**src/rtl/decoder_input_sampler.sv**
```systemverilog
// ---------------------------------------------------------------------------
// decoder_input_sampler
//
// Front-end for the decoder core. The raw io_in pins are asynchronous to clk,
// so they are first passed through a multi-flop synchronizer. The synchronized
// code is then debounced by a small FSM. A code that stays stable long enough,
// and differs from the last accepted code, is emitted once into a 2-entry
// FIFO. The FIFO head is presented to the decoder through a valid/ready
// handshake.
//
// Parameters:
//   WIDTH          width of the io_in code bus
//   SYNC_STAGES    synchronizer depth in flops (>= 2)
//   STABLE_CYCLES  settle cycles a candidate must survive before it is
//                  accepted (>= 1)
//
// Ports:
//   clk         single system clock
//   rst_n       asynchronous, active-low reset
//   io_in       raw pin code, asynchronous to clk
//   enable      1 = detection of new codes is active
//   code_out    head-of-queue code, registered
//   code_valid  code_out holds an unconsumed code
//   code_ready  decoder accepts code_out this cycle
//   overflow    sticky: a code was dropped because the queue was full
//   clr_ovf     synchronous clear for overflow (a same-cycle set wins)
//   busy        debounce FSM is not in WAIT
// ---------------------------------------------------------------------------
module decoder_input_sampler #(
  parameter int WIDTH         = 7,
  parameter int SYNC_STAGES   = 2,
  parameter int STABLE_CYCLES = 4
) (
  input  logic             clk,
  input  logic             rst_n,
  input  logic [WIDTH-1:0] io_in,
  input  logic             enable,
  output logic [WIDTH-1:0] code_out,
  output logic             code_valid,
  input  logic             code_ready,
  output logic             overflow,
  input  logic             clr_ovf,
  output logic             busy
);

  // The counter has to hold values up to STABLE_CYCLES.
  localparam int CNT_W = $clog2(STABLE_CYCLES + 1);
  localparam logic [CNT_W-1:0] CNT_ONE    = CNT_W'(1);
  localparam logic [CNT_W-1:0] CNT_TARGET = CNT_W'(STABLE_CYCLES);

  typedef enum logic [1:0] {
    WAIT   = 2'd0,
    SETTLE = 2'd1,
    EMIT   = 2'd2
  } state_t;

  // -------------------------------------------------------------------------
  // Synchronizer
  // -------------------------------------------------------------------------
  logic [WIDTH-1:0] sync_q [SYNC_STAGES];
  logic [WIDTH-1:0] sampled;

  // Each io_in bit passes through SYNC_STAGES flops. Only the last stage is
  // treated as metastability-safe and used by any other logic.
  always_ff @(posedge clk or negedge rst_n) begin
    if (!rst_n) begin
      for (int i = 0; i < SYNC_STAGES; i++) begin
        sync_q[i] <= '0;
      end
    end else begin
      sync_q[0] <= io_in;
      for (int i = 1; i < SYNC_STAGES; i++) begin
        sync_q[i] <= sync_q[i-1];
      end
    end
  end

  assign sampled = sync_q[SYNC_STAGES-1];

  // -------------------------------------------------------------------------
  // Debounce FSM
  // -------------------------------------------------------------------------
  state_t           state;
  logic [WIDTH-1:0] candidate;
  logic [WIDTH-1:0] last_accepted;
  logic [CNT_W-1:0] cnt;

  // WAIT looks for a code that differs from the last accepted one. SETTLE
  // checks that the candidate survives for STABLE_CYCLES cycles. The count is
  // compared before it is incremented, so STABLE_CYCLES=1 leaves SETTLE on its
  // first cycle. A short excursion that falls back to the accepted code is
  // treated as a glitch. A move to a third code restarts the settle window.
  // EMIT lasts one cycle and updates last_accepted even when the queue drops
  // the code. This keeps a dropped code from being retried.
  always_ff @(posedge clk or negedge rst_n) begin
    if (!rst_n) begin
      state         <= WAIT;
      candidate     <= '0;
      last_accepted <= '0;
      cnt           <= '0;
    end else begin
      case (state)
        WAIT: begin
          if (enable && (sampled != last_accepted)) begin
            candidate <= sampled;
            cnt       <= CNT_ONE;
            state     <= SETTLE;
          end
        end
        SETTLE: begin
          if (!enable) begin
            state <= WAIT;
          end else if (sampled == candidate) begin
            if (cnt == CNT_TARGET) begin
              state <= EMIT;
            end else begin
              cnt <= cnt + CNT_ONE;
            end
          end else if (sampled == last_accepted) begin
            state <= WAIT;
          end else begin
            candidate <= sampled;
            cnt       <= CNT_ONE;
          end
        end
        EMIT: begin
          last_accepted <= candidate;
          state         <= WAIT;
        end
        default: begin
          state <= WAIT;
        end
      endcase
    end
  end

  assign busy = (state != WAIT);

  // -------------------------------------------------------------------------
  // 2-entry output queue
  // -------------------------------------------------------------------------
  logic [WIDTH-1:0] tail_q;
  logic [1:0]       count_q;
  logic             push;
  logic             pop;
  logic             drop;

  assign push       = (state == EMIT);
  assign code_valid = (count_q != 2'd0);
  assign pop        = code_valid & code_ready;
  // A push into a full queue succeeds when a pop frees a slot in the same cycle.
  assign drop       = push & ~pop & (count_q == 2'd2);

  // code_out is the head register itself, so it has no combinational path
  // from io_in. It is stable while the decoder stalls. After the last entry
  // is popped, the head register keeps that value, because a pop from a
  // single-entry queue only clears the count. tail_q holds the second entry.
  always_ff @(posedge clk or negedge rst_n) begin
    if (!rst_n) begin
      code_out <= '0;
      tail_q   <= '0;
      count_q  <= 2'd0;
      overflow <= 1'b0;
    end else begin
      case ({push, pop})
        2'b11: begin
          if (count_q == 2'd2) begin
            code_out <= tail_q;
            tail_q   <= candidate;
          end else begin
            code_out <= candidate;
          end
        end
        2'b10: begin
          if (count_q == 2'd0) begin
            code_out <= candidate;
            count_q  <= 2'd1;
          end else if (count_q == 2'd1) begin
            tail_q  <= candidate;
            count_q <= 2'd2;
          end
        end
        2'b01: begin
          if (count_q == 2'd2) begin
            code_out <= tail_q;
            count_q  <= 2'd1;
          end else begin
            count_q <= 2'd0;
          end
        end
        default: begin
        end
      endcase
      // A drop in the same cycle as clr_ovf keeps the flag set.
      overflow <= drop | (overflow & ~clr_ovf);
    end
  end

endmodule
```
**config.mk**
```make
export PLATFORM = asap7
export DESIGN_NAME = decoder_input_sampler
export DESIGN_NICKNAME = d
export VERILOG_FILES = /design/src/rtl/decoder_input_sampler.sv
export SDC_FILE = /design/constraint.sdc
export NUM_CORES = 1
export LEC_CHECK = 0
export ABC_AREA = 1
export BUFFER_PORTS_ARGS = -buffer_cell BUFx2_ASAP7_75t_R
export CORE_MARGIN = 2.5
export CORE_UTILIZATION = 30
export CORNER = TC
export DETAILED_ROUTE_END_ITERATION = 7
export REMOVE_ABC_BUFFERS = 1
export SLEW_MARGIN = 20
export SYNTH_ARGS = -nofsm -noshare
export SYNTH_HDL_FRONTEND = slang
export SYNTH_SLANG_ARGS = --single-unit
export TNS_END_PERCENT = 30
```
**constraint.sdc**
```tcl
# times in ps, capacitances in fF
create_clock -name clk -period 630 [get_ports clk]
set_clock_uncertainty 15 [all_clocks]
set_input_delay 31.5 -clock clk [delete_from_list [all_inputs] [get_ports clk]]
set_output_delay 31.5 -clock clk [all_outputs]
set_load 1 [all_outputs]
```
**asap7_excerpts/config.mk**
```make
# Some lines of asap7/config.mk
# The design's config.mk overrides what is set with ?=.
export DONT_USE_CELLS          = *x1p*_ASAP7* *xp*_ASAP7*
export DONT_USE_CELLS          += SDF* ICG*
export IO_PLACER_H             ?= M4
export IO_PLACER_V             ?= M5
export PLACE_DENSITY ?= 0.60
export MIN_ROUTING_LAYER       ?= M2
export MIN_CLK_ROUTING_LAYER   ?= M4
export MAX_ROUTING_LAYER       ?= M7
```
**asap7_excerpts/tech.lef**
```lef
# Some lines of asap7/lef/asap7_tech_1x_201209.lef
LAYER M1
  TYPE ROUTING ;
  DIRECTION VERTICAL ;
  PITCH 0.036 ;
  WIDTH 0.018 ;
END M1
LAYER M2
  TYPE ROUTING ;
  DIRECTION HORIZONTAL ;
  WIDTH 0.018 ;
  PITCH 0.045 0.036 ;
END M2
LAYER M3
  TYPE ROUTING ;
  DIRECTION VERTICAL ;
  PITCH 0.036 ;
  WIDTH 0.018 ;
END M3
LAYER M4
  TYPE ROUTING ;
  DIRECTION HORIZONTAL ;
  PITCH 0.048 ;
  WIDTH 0.024 ;
END M4
LAYER M5
  TYPE ROUTING ;
  DIRECTION VERTICAL ;
  PITCH 0.048 ;
  WIDTH 0.024 ;
END M5
LAYER M6
  TYPE ROUTING ;
  DIRECTION HORIZONTAL ;
  PITCH 0.064 ;
  WIDTH 0.032 ;
END M6
LAYER M7
  TYPE ROUTING ;
  DIRECTION VERTICAL ;
  PITCH 0.064 ;
  WIDTH 0.032 ;
  TYPE ROUTING ;
  DIRECTION VERTICAL ;
END M7
# Some lines of asap7/lef/asap7sc7p5t_28_R_1x_220121a.lef
SITE asap7sc7p5t
  CLASS CORE ;
  SIZE 0.054 BY 0.270 ;
END asap7sc7p5t
```
**asap7_excerpts/setRC.tcl**
```tcl
# Some lines of asap7/setRC.tcl
# kohm/um and fF/um, for estimates until the routed wires are extracted.
set_layer_rc -layer M2 -resistance 4.62311E-02 -capacitance 1.84542E-01
set_layer_rc -layer M3 -resistance 3.63251E-02 -capacitance 1.53955E-01
set_layer_rc -layer M4 -resistance 2.03083E-02 -capacitance 1.89434E-01
set_layer_rc -layer M5 -resistance 1.93005E-02 -capacitance 1.71593E-01
set_layer_rc -layer M6 -resistance 1.18619E-02 -capacitance 1.76146E-01
set_layer_rc -layer M7 -resistance 1.25311E-02 -capacitance 1.47030E-01
set_wire_rc -signal -resistance 3.23151E-02 -capacitance 1.73323E-01
set_wire_rc -clock -resistance 5.13971E-02 -capacitance 1.44549E-01
```
**asap7_excerpts/cells.lib**
```liberty
/* An excerpt, not the whole library; the values are those that the flow read. Cells: for some kinds
   of gate, the type with the most instances after synthesis (run 1). It also covers part of the
   worst setup path after layout (run 1). Some of that path's arcs have their delay table, with only
   the index points near the path's slews and loads. Of an arc's conditions, only those that set its
   delay on the path are kept. The other tables are samples, cut to their first index points. All
   files have the units and conditions of the first. Everything else is left out. */
/* asap7/lib/NLDM/asap7sc7p5t_INVBUF_RVT_TT_nldm_220122.lib.gz */
library (asap7sc7p5t_INVBUF_RVT_TT_nldm_211120) {
  delay_model : table_lookup;
  capacitive_load_unit (1,ff);
  leakage_power_unit : "1pW";
  time_unit : "1ps";
  voltage_unit : "1V";
  nom_temperature : 25;
  nom_voltage : 0.7;
  operating_conditions (PVT_0P7V_25C) {
    process : 1;
    temperature : 25;
    voltage : 0.7;
  }
  cell (INVx1_ASAP7_75t_R) {
    area : 0.04374;
    leakage_power () {
      value : 51.1588;
    }
    pin (Y) {
      direction : output;
      function : "!A";
    }
    pin (A) {
      direction : input;
      capacitance : 0.619928;
      rise_capacitance : 0.619928;
      fall_capacitance : 0.619647;
    }
  }
}
/* asap7/lib/NLDM/asap7sc7p5t_OA_RVT_TT_nldm_211120.lib.gz */
library (asap7sc7p5t_OA_RVT_TT_nldm_211120) {
  lu_table_template (delay_template_7x7_x1) {
    variable_1 : input_net_transition;
    variable_2 : total_output_net_capacitance;
  }
  cell (OAI21x1_ASAP7_75t_R) {
    area : 0.11664;
    pin (Y) {
      direction : output;
      function : "(!A1 * !A2) + (!B)";
      timing () {
        related_pin : "B";
        timing_sense : negative_unate;
        timing_type : combinational;
        when : "(!A1 * A2)";
        cell_fall (delay_template_7x7_x1) {
          index_1 ("20, 40, 80, 160");
          index_2 ("2.88, 5.76, 11.52, 23.04");
          values ( \
            "19.373, 27.5656, 44.0847, 76.5652", \
            "25.0625, 34.3845, 50.7779, 83.1818", \
            "32.9824, 45.1841, 64.108, 96.8758", \
            "43.1117, 59.5788, 85.2036, 123.983" \
          );
        }
      }
    }
    pin (A1) {
      direction : input;
      capacitance : 1.1124;
      rise_capacitance : 1.1124;
      fall_capacitance : 1.09705;
    }
    pin (A2) {
      direction : input;
      capacitance : 0.952497;
      rise_capacitance : 0.952497;
      fall_capacitance : 0.952422;
    }
    pin (B) {
      direction : input;
      capacitance : 1.25069;
      rise_capacitance : 1.24855;
      fall_capacitance : 1.25069;
    }
  }
}
/* asap7/lib/NLDM/asap7sc7p5t_SEQ_RVT_TT_nldm_220123.lib */
library (asap7sc7p5t_SEQ_RVT_TT_nldm_220123) {
  lu_table_template (delay_template_7x7) {
    variable_1 : input_net_transition;
    variable_2 : total_output_net_capacitance;
  }
  power_lut_template (passive_power_template_7x1) {
    variable_1 : input_transition_time;
  }
  cell (DFFASRHQNx1_ASAP7_75t_R) {
    area : 0.37908;
    leakage_power () {
      value : 288.555;
    }
    pin (QN) {
      direction : output;
      function : "IQN";
      timing () {
        related_pin : "CLK";
        timing_sense : non_unate;
        timing_type : rising_edge;
        cell_fall (delay_template_7x7) {
          index_1 ("20, 40, 80");
          index_2 ("5.76, 11.52");
          values ( \
            "85.7377, 107.359", \
            "91.4094, 113.046", \
            "99.6339, 121.274" \
          );
        }
      }
    }
    pin (CLK) {
      direction : input;
      capacitance : 0.462899;
      rise_capacitance : 0.462899;
      fall_capacitance : 0.461096;
      internal_power () {
        when : "(!D * !RESETN * !SETN * !QN)";
        rise_power (passive_power_template_7x1) {
          index_1 ("5, 10, 20");
          values ( \
            "0.267014, 0.264108, 0.259228" \
          );
        }
      }
    }
    pin (D) {
      direction : input;
      capacitance : 0.561679;
      rise_capacitance : 0.561679;
      fall_capacitance : 0.558755;
    }
    pin (RESETN) {
      direction : input;
      capacitance : 0.73979;
      rise_capacitance : 0.73979;
      fall_capacitance : 0.737324;
    }
    pin (SETN) {
      direction : input;
      capacitance : 1.07945;
      rise_capacitance : 1.07724;
      fall_capacitance : 1.07945;
    }
    ff (IQN,IQNN) {
      clear : "!SETN";
      clocked_on : "CLK";
      next_state : "!D";
      preset : "!RESETN";
    }
  }
}
/* asap7/lib/NLDM/asap7sc7p5t_SIMPLE_RVT_TT_nldm_211120.lib.gz */
library (asap7sc7p5t_SIMPLE_RVT_TT_nldm_211120) {
  lu_table_template (delay_template_7x7_x1) {
    variable_1 : input_net_transition;
    variable_2 : total_output_net_capacitance;
  }
  power_lut_template (power_template_7x7_x1) {
    variable_1 : input_transition_time;
    variable_2 : total_output_net_capacitance;
  }
  cell (NAND2x1_ASAP7_75t_R) {
    area : 0.08748;
    leakage_power () {
      value : 91.2355;
    }
    pin (Y) {
      direction : output;
      function : "(!A) + (!B)";
      timing () {
        related_pin : "A";
        timing_sense : negative_unate;
        timing_type : combinational;
        cell_rise (delay_template_7x7_x1) {
          index_1 ("20, 40");
          index_2 ("1.44, 2.88");
          values ( \
            "18.7545, 24.5881", \
            "25.3203, 32.1452" \
          );
        }
      }
      internal_power () {
        related_pin : "B";
        rise_power (power_template_7x7_x1) {
          index_1 ("5, 10, 20");
          index_2 ("0.72, 1.44");
          values ( \
            "0.193895, 0.201608", \
            "0.186267, 0.19231", \
            "0.178721, 0.183319" \
          );
        }
      }
    }
    pin (A) {
      direction : input;
      capacitance : 0.990183;
      rise_capacitance : 0.990183;
      fall_capacitance : 0.953971;
    }
    pin (B) {
      direction : input;
      capacitance : 0.990331;
      rise_capacitance : 0.988843;
      fall_capacitance : 0.990331;
    }
  }
  cell (NAND3x2_ASAP7_75t_R) {
    area : 0.2916;
    pin (Y) {
      direction : output;
      function : "(!A) + (!B) + (!C)";
      timing () {
        related_pin : "B";
        timing_sense : negative_unate;
        timing_type : combinational;
        cell_rise (delay_template_7x7_x1) {
          index_1 ("20, 40, 80");
          index_2 ("2.88, 5.76, 11.52");
          values ( \
            "20.8976, 26.8154, 38.4774", \
            "27.7696, 34.2778, 45.954", \
            "37.8482, 46.7584, 60.8962" \
          );
        }
      }
    }
    pin (A) {
      direction : input;
      capacitance : 2.64384;
      rise_capacitance : 2.63564;
      fall_capacitance : 2.64384;
    }
    pin (B) {
      direction : input;
      capacitance : 2.58437;
      rise_capacitance : 2.58437;
      fall_capacitance : 2.48256;
    }
    pin (C) {
      direction : input;
      capacitance : 2.38467;
      rise_capacitance : 2.38467;
      fall_capacitance : 2.26772;
    }
  }
  cell (NOR2x2_ASAP7_75t_R) {
    area : 0.1458;
    pin (Y) {
      direction : output;
      function : "(!A * !B)";
      timing () {
        related_pin : "A";
        timing_sense : negative_unate;
        timing_type : combinational;
        cell_fall (delay_template_7x7_x1) {
          index_1 ("20, 40");
          index_2 ("2.88, 5.76, 11.52");
          values ( \
            "16.426, 21.2654, 30.7164", \
            "21.9103, 27.9938, 37.7915" \
          );
        }
      }
    }
    pin (A) {
      direction : input;
      capacitance : 1.93079;
      rise_capacitance : 1.86264;
      fall_capacitance : 1.93079;
    }
    pin (B) {
      direction : input;
      capacitance : 2.05083;
      rise_capacitance : 2.05083;
      fall_capacitance : 2.04352;
    }
  }
  cell (XNOR2x1_ASAP7_75t_R) {
    area : 0.17496;
    pin (Y) {
      direction : output;
      function : "(A * B) + (!A * !B)";
      timing () {
        related_pin : "B";
        timing_sense : positive_unate;
        timing_type : combinational;
        when : "A";
        cell_fall (delay_template_7x7_x1) {
          index_1 ("40, 80");
          index_2 ("0.72, 1.44");
          values ( \
            "28.4958, 30.9651", \
            "36.5114, 39.0664" \
          );
        }
      }
    }
    pin (A) {
      direction : input;
      capacitance : 1.51956;
      rise_capacitance : 1.48636;
      fall_capacitance : 1.51956;
    }
    pin (B) {
      direction : input;
      capacitance : 1.51635;
      rise_capacitance : 1.50544;
      fall_capacitance : 1.51635;
    }
  }
}
```
Word-level counts from Yosys, hierarchy flattened
Index checks and enable logic that the tools add are counted.
- add/sub/neg operators: 1
- reduce and logical (&&, ||, !) cells: 15
- bitwise logic cells: 7
- mux-type cells: 29
- eq/ne operators: 25
- operators by type and width (cell ; number):
    7-bit two-way mux ; 10
    7-bit case mux with 2 select lines ; 2
    7-bit case mux with 3 select lines ; 1
    2-bit inequality test (second input constant) ; 9
    3-bit two-way mux ; 5
    7-bit equality test ; 2
    2-bit two-way mux ; 7
    5-bit AND reduction ; 2
    2-bit nonzero test ; 5
    3-bit inequality test (second input constant) ; 3
    2-bit equality test (second input constant) ; 4
    4-bit inequality test (second input constant) ; 2
    2-bit case mux with 2 select lines ; 2
    7-bit inequality test ; 1
    2-bit by 1-bit equality test with 1-bit output (second input constant) ; 3
    3-bit case mux with 2 select lines ; 1
    3-bit AND reduction ; 2
    1-bit AND ; 4
    2-bit logical NOT ; 2
    4-bit AND reduction ; 1
    3-bit by 1-bit adder with 3-bit output (second input constant) ; 1
    3-bit equality test (second input constant) ; 1
    3-bit nonzero test ; 1
    1-bit NOT ; 2
    other kinds (4) ; 4
- output and inout port bits: 10
- word-level logic and storage cells: 87
- flip-flop bits (word level): 50
- bits of input ports: 12

Logic depth before layout (Yosys ltp)
Gate-level depths: netlist (run 1).
- depth in word-level cells: 6
- depth in mapped cells: 8
- gate-level depth less buffers: 8

Least setup slack after synthesis (run 1)
No wires, ideal clock.
- path kind: register -> register
- from: register sync_q (netlist bit sampled[2])
- to: register candidate[0]
- stages on the path, launching flop included: 9
- slack: 309.7 ps
- arrival: 281.1 ps
- path buffers: 0
- required time: 590.8 ps
- clock period less this slack: 320.3 ps
- path through: DFFASRHQNx1 -> XNOR2x1 -> NAND2x1 -> NOR2x2 -> NAND3x2 -> OAI21x1 -> NOR2x2 -> NAND2x1 -> NAND2x1
- word-level cells in the longest chain between the ends: 4
- RTL lines (item ; line ; RTL):
    start, declared ; 60 ; logic [WIDTH-1:0] sync_q [SYNC_STAGES];
    start signal, assigned by index ; 73 ; sync_q[i] <= sync_q[i-1];
    7-bit inequality test ; 104 ; if (enable && (sampled != last_accepted)) begin
    1-bit logical AND ; 104 ;
    2-bit inequality test (no source line) ; - ;
    5-bit AND reduction (no source line) (*) ; - ;
    end signal, assigned ; 105 ; candidate <= sampled;
    end signal, assigned ; 122 ; candidate <= sampled;
    end, declared ; 84 ; logic [WIDTH-1:0] candidate;
Mark *: on every way between the ends. The rest lies on a longest branch, timed or not.
A chain may end at the register's enable or synchronous reset.

Final worst setup path (run 1)
Same ends and word-level chain as after synthesis.

Use of the excerpt's cells after synthesis (run 1)
- instances and area (library cell ; number ; total area (um^2)):
    DFFASRHQNx1 ; 50 ; 18.954
    INVx1 ; 46 ; 2.012
    NAND2x1 ; 32 ; 2.799
    OAI21x1 ; 21 ; 2.449
    XNOR2x1 ; 5 ; 0.875
    NOR2x2 ; 5 ; 0.729
    NAND3x2 ; 2 ; 0.583
    types not in the excerpt (18) ; 106 ; 11.227
    all cells ; 267 ; 39.628

Slew, load and delay along the final worst setup path (run 1)
Loads are pin plus wire capacitance. Wire resistance can move a delay away from a plain table lookup.
- path kind: register -> register
- launch clock arrival: 58.3 ps
- arc by arc (library cell ; arc ; edges ; input wire delay (ps) ; input transition (ps) ; fanout ; load capacitance (fF) ; arc delay (ps)):
    DFFASRHQNx1 ; CLK->QN ; rise->fall ; 0.0 ; 28.5 ; 5 ; 6.36 ; 90.1
    XNOR2x1 ; B->Y ; fall->fall ; 0.7 ; 62.1 ; 1 ; 1.01 ; 33.9
    NAND2x1 ; A->Y ; fall->rise ; 0.1 ; 20.2 ; 1 ; 2.09 ; 21.4
    NOR2x2 ; A->Y ; rise->fall ; 0.2 ; 26.4 ; 2 ; 3.79 ; 19.7
    NAND3x2 ; B->Y ; fall->rise ; 0.3 ; 21.7 ; 5 ; 6.16 ; 28.0
    OAI21x1 ; B->Y ; rise->fall ; 0.2 ; 45.2 ; 8 ; 10.42 ; 48.8
    NOR2x2 ; B->Y ; fall->rise ; 0.7 ; 75.4 ; 7 ; 8.43 ; 41.5
    NAND2x1 ; B->Y ; rise->fall ; 3.1 ; 58.8 ; 1 ; 1.10 ; 16.7
    NAND2x1 ; B->Y ; fall->rise ; 0.1 ; 20.1 ; 1 ; 0.63 ; 12.9
- arrival: 376.9 ps
- required time: 655.0 ps
- slack: 278.1 ps

==> flow_summary_export.csv, run 1 <==
group,metric,value,unit
floorplan,core_area,126.7,um^2
floorplan,ioPinCount,22,
final_layout,seq_area,18.95,um^2
yosys,synth_cells,267,
final_layout,layout_commonest_cell,"BUFx2",
global_routing,grt_overflow,0,
sta,setup_tns,0,ps
yosys,post-synth-top-area-cell,"DFFASRHQNx1",
yosys,ys_ff_latch,50,
global_routing,grtUsageTotal,3.002,%
final_layout,layout_common_cells,"BUFx2, DFFASRHQNx1, TIEHIx1",
sta,max_slew_margin,60.25,%
clock_tree,cts_tree,"built",
final_layout,multi_input_area,18.27,um^2
clock_tree,cts_made_buffers,5,
floorplan,num_rows,41,
yosys,synth.avg_cell_area,0.1484,um^2
setup_path,startpoint_type,"flop",
yosys,seq_area_frac_synth,47.83,%
global_routing,grt_pass1_wl,1071,um
setup_path,end_kind,"flop",
final_layout,final_util,38.69,%
setup_path,cp_max_fo,8,
yosys,netlist.area_leader.share,47.83,%
yosys,synth_area,39.63,um^2
flow_run,maxCapViolCount,0,
final_layout,nets,385,
sta,hold_viol,0,
floorplan,die_y,16.49,um
power_and_ir_drop,pwr_density_cell,4071,nW/um^2
clock_tree,root_buffer,"BUFx4",
sta,period_minus_slack,351.9,ps
yosys,yosys.cell_types.count,25,
setup_path,required,655,ps
floorplan,dieArea,272.0,um^2
yosys,synthTopCellsByArea,"DFFASRHQNx1, NAND2x1, AO21x1",
route,ant_nets,0,
final_layout,drive_gt1_share,25.94,%
yosys,yosysWarningCount,1,
route,dr.pass1.iters,3,
floorplan,die_w,16.49,um
placement,place_inst,416,
final_layout,finalNonFillerCells,456,
clock_tree,clk_pin_slew,29,ps
global_routing,grt_start_max_net_pins,51,
route,routedWlPerCell,1.401,um
clock_tree,clk_latency,60,ps
route,viasPerCell,5.200,
clock_tree,clock-sinks,50,
clock_tree,htree_levels,2,
power_and_ir_drop,p_leak,30.35,nW
sta,min_period_over_period,55.85,%
clock_tree,clockBufferDepth,2,
sta,max_freq,2842,MHz
sta,worst_pin_slew,127.2,ps
route,drt_wl_total,639,um
global_routing,grt_pass1_vias,2269,
sta,rsz0062_at_grt,"no",
floorplan,start_util,31.27,%
final_layout,fill_cells,635,
placement,gp_congestion,0.5208,
hold_path,hold_class,"in2reg",
route,first_iter_violations,39,
sta,final-max-slew-violation-count,0,
setup_path,path_class,"reg2reg",
setup_path,crit_arrival,377,ps
power_and_ir_drop,vdd_ir_drop_max,0.001059,V
sta,setup_viol,0,
final_layout,syn_to_final_growth,23.73,%
placement,io_buffers,21,
placement,dp_hpwl,488.1,um
run_status,status,"finished clean",
final_layout,antenna_cells,0,
route,via_count,2371,
route,drc,0,
==> report_power, final <==
group | leakage (nW) | total (mW) | internal, mW | switching [mW]
clock network | 0.844 | 0.0480 | 0.0175 | 0.0306
logic | 21.1 | 0.0556 | 0.0271 | 0.0285
registers | 8.41 | 0.0960 | 0.0853 | 0.0107
total | 30.4 | 0.200 | 0.130 | 0.0697
==> flip-flops by register name, indices dropped and copies added (netlist names), 3 cells and up <==
register       cells
candidate          7
cnt                3
code_out           7
last_accepted      7
sampled            7
sync_q             7
tail_q             7
==> kinds of logic (layout without fill, tap and decap cells) <==
logic type | count (synthesis) | count (layout) | share of synthesized area [%]
AND/OR/NAND/NOR | 85 | 85 | 21.96
flip-flops | 50 | 50 | 47.83
buffers and inverters | 51 | 109 | 5.960
XOR/XNOR | 24 | 24 | 9.897
other | 1 | 50 | 0.1104
AO/OA/AOI/OAI | 56 | 56 | 14.24
==> routing by layer <==
metal  share of wire [%]  routed length [um]  global-route usage (%)
M2                    42                 271                   6.659
M3                    48                 308                   5.901
M4                   5.9                  38                   1.024
M5                   3.4                  22                   1.055
M6                     0                   0                       0
M7                     0                   0                       0
==> worst max-delay path, cell delays in order (launching register included) <==
cell,delay [ps]
DFFASRHQNx1,90
XNOR2x1,34
NAND2x1,21
NOR2x2,20
NAND3x2,28
OAI21x1,49
NOR2x2,41
NAND2x1,17
NAND2x1,13
==> Yosys cell counts <==
cell         number
TIEHIx1           1
INVx2             2
AOI21x1           2
BUFx2             2
OAI21x1          21
AND4x1            1
XNOR2x1           5
NOR2x1           31
NAND2x1          32
INVx1            46
NOR3x1            1
OR4x1             2
NAND2x2           4
DFFASRHQNx1      50
NAND3x1           3
AO21x1           31
NAND3x2           2
OAI22x1           1
NOR2x2            5
AND2x2            3
XOR2x2           13
BUFx3             1
XNOR2x2           6
OA21x2            1
OR3x1             1
==> area by class of cell <==
cell class / count / share of cell area (%)
Sequential cell: 50 / 38.66
Multi-Input combinational cell: 165 / 37.26
Timing Repair Buffer: 53 / 8.891
Tap cell: 82 / 4.877
Tie cell: 50 / 4.460
Inverter: 48 / 4.341
Clock buffer: 6 / 1.189
Clock inverter: 2 / 0.3271
==> final timing paths <==
kind | slack, ps | start | cells past startpoint | to
max | 278 | sampled[2]$_DFF_PN0_ | 8 | candidate[0]$_DFFE_PN0P_
min | 4 | io_in[6] | 4 | sync_q[13]$_DFF_PN0_
max reg2reg | 278 | sampled[2]$_DFF_PN0_ | 8 | candidate[0]$_DFFE_PN0P_
min reg2reg | 30 | sync_q[10]$_DFF_PN0_ | 1 | sampled[3]$_DFF_PN0_
max in group asynchronous | 508 | rst_n | 7 | state[0]$_DFFE_PN0P_
min in group asynchronous | 7 | rst_n | 5 | cnt[2]$_DFFE_PN0P_
==> through the flow <==
stage	total power [mW]	hold slack, ps	instance area, um^2	setup WS [ps]
6_report	0.1996	4.134	49.03	278.1
2_1_floorplan	0.1347	-4.663	41.54	309.7
3_3_place_gp	0.1506	21.99	45.46	283.3
5_1_grt	0.2096	2.512	49.03	261.2
4_1_cts	0.2012	1.220	48.10	276.8
3_5_place_dp	0.1514	22.04	45.46	278.7
==> timing repair <==
item	4_1_cts	5_1_grt
setup buffers	0	0
endpoints found under the hold margin	10	25
gates resized for setup	0	0
hold buffers	26	4
No activity file was read; power rests on OpenSTA's default activity.
==> run 2: changes to the inputs <==
clock period = 300 ps   (was 630 ps; I/O delays follow)
==> flow_summary_export.csv, run 2 (synthesis results as in run 1) <==
group,metric,value,unit
clock_tree,postCtsSetupBuffers,0,
setup_path,slowest_stage,"DFFASRHQNx1",
final_layout,layout_common_cells,"BUFx2, DFFASRHQNx1, TIEHIx1",
setup_path,crit_start,"sampled[1]$_DFF_PN0_",
route,dr.pass1.iters,3,
final_layout,fill_cells,641,
route,routedWlPerCell,1.350,um
clock_tree,clock-sinks,50,
global_routing,grt_pass1_vias,2419,
flow_run,maxCapViolCount,0,
placement,placed_cell_area,47.30,um^2
sta,final-max-slew-violation-count,0,
clock_tree,cts_made_buffers,5,
setup_path,cp_max_fo,7,
floorplan,dieArea,272.0,um^2
clock_tree,htree_levels,2,
clock_tree,cts_tree,"built",
sta,period_minus_slack,292.5,ps
route,drc,0,
global_routing,grt_pass1_wl,1110,um
sta,rsz0062_at_grt,"yes",
final_layout,final_util,41.01,%
global_routing,grtUsageTotal,3.130,%
floorplan,start_util,31.27,%
final_layout,layout_commonest_cell,"BUFx2",
setup_path,crit_buf_inv,0,
final_layout,multi_input_area,18.33,um^2
setup_path,startpoint_type,"flop",
route,ant_nets,0,
setup_path,crit_chain,"XNOR2x2 -> NAND2x2 -> NOR2x2 -> NAND3x2 -> OAI21x1 -> NOR2x2 -> NAND2x1 -> NAND2x1",
power_and_ir_drop,vdd_ir_drop_max,0.002737,V
sta,hold_viol,0,
clock_tree,clk_pin_slew,28,ps
final_layout,nets,417,
clock_tree,clockBufferDepth,2,
setup_path,required,326,ps
clock_tree,clk_latency,59,ps
final_layout,seq_area,18.95,um^2
route,drt_wl_total,659,um
route,viasPerCell,5.012,
power_and_ir_drop,power,0.4497,mW
clock_tree,root_buffer,"BUFx4",
placement,io_buffers,21,
route,first_iter_violations,39,
final_layout,antenna_cells,0,
final_layout,syn_to_final_growth,31.16,%
setup_path,critPathTopFamily,"simple AND/OR/NAND/NOR gates",
setup_path,worst_path_largest_cell_delay,80,ps
floorplan,core_area,126.7,um^2
placement,dp_hpwl,514.3,um
hold_path,hold_class,"in2reg",
setup_path,crit_arrival,319,ps
floorplan,die_w,16.49,um
sta,setup_viol,0,
floorplan,ioPinCount,22,
sta,max_freq,3419,MHz
setup_path,reg2reg_from,"sampled[1]$_DFF_PN0_",
floorplan,die_y,16.49,um
final_layout,drive_gt1_share,32.27,%
route,via_count,2446,
floorplan,num_rows,41,
setup_path,path_class,"reg2reg",
sta,worst_pin_slew,72.85,ps
setup_path,end_kind,"flop",
run_status,status,"finished clean",
sta,min_period_over_period,97.49,%
placement,gp_congestion,0.5298,
global_routing,grt_overflow,0,
final_layout,fin_area,51.98,um^2
power_and_ir_drop,p_leak,34.59,nW
sta,max_slew_margin,77.23,%
hold_path,min_from,"code_ready",
power_and_ir_drop,pwr_density_cell,8652,nW/um^2
sta,setup_tns,0,ps
global_routing,grt_start_max_net_pins,51,
==> run 2: worst paths after layout <==
path                                            endpoint  slack [ps]  cells past startpoint
worst max-delay path            candidate[3]$_DFFE_PN0P_           8                      8
min in group asynchronous           sync_q[11]$_DFF_PN0_          13                      6
max in group asynchronous       candidate[0]$_DFFE_PN0P_         205                      7
worst min register to register      sampled[6]$_DFF_PN0_          31                      1
worst min-delay path              count_q[1]$_DFFE_PN0P_           3                      5
worst max register to register  candidate[3]$_DFFE_PN0P_           8                      8
==> run 2: per-layer routing <==
metal / wire length, um / vias up / global-route usage [%] / part of all wire (%)
M4: 41 / 16 / 1.068 / 6.2
M2: 287 / 1340 / 6.981 / 44
M6: 0 / 0 / 0 / 0
M3: 308 / 56 / 6.181 / 47
M7: 0 / - / 0 / 0
M1: - / 1034 / - / -
M5: 22 / 0 / 1.025 / 3.3
==> run 2: where the power goes <==
| group | leakage [nW] | internal (mW) | total, mW | switching [mW] |
|---|---|---|---|---|
| clock network | 1.24 | 0.0570 | 0.120 | 0.0631 |
| logic | 24.9 | 0.0657 | 0.132 | 0.0664 |
| registers | 8.41 | 0.179 | 0.198 | 0.0185 |
| total | 34.6 | 0.302 | 0.450 | 0.148 |
==> run 2: stage by stage <==
stage	hold WS, ps	std cells	setup WS, ps
4_1_cts	0.1833	482	1.516
6_report	2.760	488	7.525
2_1_floorplan	-21.16	313	-20.33
5_1_grt	0.8533	488	-2.052
3_5_place_dp	5.539	437	1.929
3_3_place_gp	5.513	437	7.842
==> run 2: area by class of cell <==
cell class | count | share of cell area [%]
Tap cell | 82 | 4.600
Tie cell | 50 | 4.208
Clock inverter | 1 | 0.1683
Clock buffer | 7 | 1.711
Multi-Input combinational cell | 165 | 35.26
Timing Repair Buffer | 85 | 13.46
Inverter | 48 | 4.123
Sequential cell | 50 | 36.47
==> run 2: worst reg2reg max path, stage delays in order, from the launching register on <==
cell         delay (ps)
DFFASRHQNx1          80
XNOR2x2              46
NAND2x2              14
NOR2x2               16
NAND3x2              22
OAI21x1              23
NOR2x2               28
NAND2x1              17
NAND2x1              13
==> run 2: repair_timing <==
action | 4_1_cts | 5_1_grt
resized for setup | 0 | 2
hold endpoints to repair | 60 | 26
hold buffers | 37 | 4
setup endpoints to repair | 0 | 11
==> run 3: changes to the inputs <==
--- a/config.mk
+++ b/config.mk
@@ -12,4 +12,5 @@
 export CORNER = TC
 export DETAILED_ROUTE_END_ITERATION = 7
+export RECOVER_POWER = 25
 export REMOVE_ABC_BUFFERS = 1
 export SLEW_MARGIN = 20
==> constraint.sdc (replaced) <==
# times in ps, capacitances in fF
create_clock -name clk -period 240 [get_ports clk]
set_clock_uncertainty 15 [all_clocks]
set_input_delay 12 -clock clk [delete_from_list [all_inputs] [get_ports clk]]
set_output_delay 12 -clock clk [all_outputs]
set_load 5 [all_outputs]
==> flow_summary_export.csv, run 3 (synthesis results as in run 1) <==
group,metric,value,unit
flow_run,maxCapViolCount,0,
hold_path,hold_depth,6,
sta,min_period_over_period,121.1,%
floorplan,num_rows,41,
sta,period_minus_slack,290.5,ps
clock_tree,cts_made_buffers,5,
sta,setup_viol,26,
global_routing,grt_start_max_net_pins,28,
setup_path,crit_chain,"XNOR2x1 -> NAND2x1 -> NOR2x2 -> NAND3x2 -> OAI21x1 -> NOR2x2 -> NAND2x1 -> NAND2x1",
setup_path,r2r_slack,-51,ps
clock_tree,root_buffer,"BUFx4",
clock_tree,postCtsSetupBuffers,0,
setup_path,worst_path_largest_cell_delay,85,ps
floorplan,ioPinCount,22,
clock_tree,htree_levels,2,
route,via_count,2593,
power_and_ir_drop,p_int,0.3662,mW
final_layout,syn_to_final_growth,36.20,%
setup_path,crit_buf_inv,0,
setup_path,slowest_stage,"DFFASRHQNx1",
setup_path,critPathTopFamily,"simple AND/OR/NAND/NOR gates",
setup_path,cp_max_fo,7,
clock_tree,clk_latency,61,ps
route,viasPerCell,5.025,
final_layout,antenna_cells,0,
global_routing,grtUsageTotal,3.321,%
setup_path,r2r_cells,8,
power_and_ir_drop,seq_power_share,41.1,%
power_and_ir_drop,pwr_density_cell,11120,nW/um^2
sta,max_slew_margin,63.15,%
clock_tree,clock-sinks,50,
sta,rsz0062_at_grt,"yes",
route,ant_nets,0,
setup_path,cpMostUsedCell,"NAND2x1",
setup_path,reg2reg_from,"sampled[4]$_DFF_PN0_",
sta,hold_viol,0,
setup_path,cp.depth,8,
power_and_ir_drop,power.switching,0.2342,mW
sta,worst_slack,-50.54,ps
power_and_ir_drop,power,0.6005,mW
final_layout,layout_common_cells,"BUFx2, DFFASRHQNx1, TIEHIx1",
power_and_ir_drop,p_comb_share,35.6,%
power_and_ir_drop,p_sw_share,39.01,%
final_layout,drive_gt1_share,37.33,%
sta,setup_tns,-830.2,ps
power_and_ir_drop,vdd_ir_drop_max,0.003579,V
floorplan,start_util,31.27,%
global_routing,grt_pass1_wl,1167,um
global_routing,grt_pass1_vias,2469,
power_and_ir_drop,clkPwrFrac,23.3,%
power_and_ir_drop,p_leak,38.07,nW
floorplan,core_area,126.7,um^2
route,first_iter_violations,45,
route,drc,0,
sta,final-max-slew-violation-count,0,
clock_tree,clockBufferDepth,2,
placement,io_buffers,21,
floorplan,die_w,16.49,um
setup_path,path_class,"reg2reg",
hold_path,hold_class,"in2reg",
floorplan,dieArea,272.0,um^2
final_layout,layout_commonest_cell,"BUFx2",
setup_path,crit_arrival,318,ps
route,dr.pass1.iters,3,
setup_path,required,267,ps
placement,gp_congestion,0.5348,
hold_path,min_from,"clr_ovf",
sta,worst_pin_slew,117.9,ps
route,drt_wl_total,696,um
global_routing,grt_overflow,0,
clock_tree,cts_tree,"built",
setup_path,crit_start,"sampled[4]$_DFF_PN0_",
final_layout,nets,445,
sta,max_freq,3442,MHz
setup_path,end_kind,"flop",
clock_tree,clk_pin_slew,33,ps
placement,dp_hpwl,541.2,um
run_status,failed_checks,"setup timing",
floorplan,die_y,16.49,um
setup_path,startpoint_type,"flop",
run_status,status,"finished, violations left",
route,routedWlPerCell,1.349,um
==> run 3: routing by layer <==
metal  GRT usage (%)  wire (um)  part of all wire [%]  vias up
M1                 -          -                     -     1091
M2             7.338        295                    42     1416
M3             6.585        331                    48       71
M4             1.097         46                   6.6       15
M5             1.160         22                   3.2        0
M6                 0          0                     0        0
M7                 0          0                     0        -
==> run 3: area by class of cell <==
| class | count | area, um^2 |
|---|---|---|
| well taps | 82 | 2.391 |
| tie cells | 50 | 2.187 |
| repair buffers | 113 | 8.952 |
| fillers | 664 | 72.75 |
| multi-input cells | 165 | 18.46 |
| clock inverters | 3 | 0.3499 |
| inverters | 48 | 2.172 |
| clock buffers | 5 | 0.5103 |
| flip-flops and latches | 50 | 18.95 |
==> run 3: worst reg2reg max path, stage delays in order, from the launching register on <==
cell and delay (ps):
DFFASRHQNx1 85, XNOR2x1 34, NAND2x1 20, NOR2x2 17
NAND3x2 21, OAI21x1 23, NOR2x2 30, NAND2x1 16
NAND2x1 13
==> run 3: power groups by stage <==
stage | clock network [mW] | registers [mW] | logic [mW]
final | 0.140 | 0.247 | 0.214
after global routing | 0.152 | 0.249 | 0.226
after CTS | 0.144 | 0.247 | 0.215
after detailed placement | 0 | 0.254 | 0.200
after global placement | 0 | 0.253 | 0.199
after floorplan | 0 | 0.255 | 0.131
==> run 3: final timing paths <==
path	to
max	candidate[2]$_DFFE_PN0P_
min	overflow$_DFF_PN0_
max reg2reg	candidate[2]$_DFFE_PN0P_
min reg2reg	sampled[6]$_DFF_PN0_
max in group asynchronous	code_out[4]$_DFFE_PN0P_
min in group asynchronous	cnt[1]$_DFFE_PN0P_
==> run 3: per-stage QoR <==
step	worst slack (ps)	hold slack (ps)	util [%]	std cells	cell area (um^2)
after global routing	-62.01	3.002	42.59	516	53.98
final	-50.54	4.108	42.59	516	53.98
after detailed placement	-54.83	2.531	39.00	460	49.43
after floorplan	-80.33	-24.16	-	313	41.54
after global placement	-50.15	2.414	39.00	460	49.43
after CTS	-51.84	0.7468	42.58	516	53.96
==> run 3: timing repair <==
item | in CTS | in global routing
pin swaps | 13 | 14
hold buffers | 48 | 0
gates resized for setup | 6 | 3
endpoints found under the setup margin | 28 | 28
endpoints found under the hold margin | 41 | 0
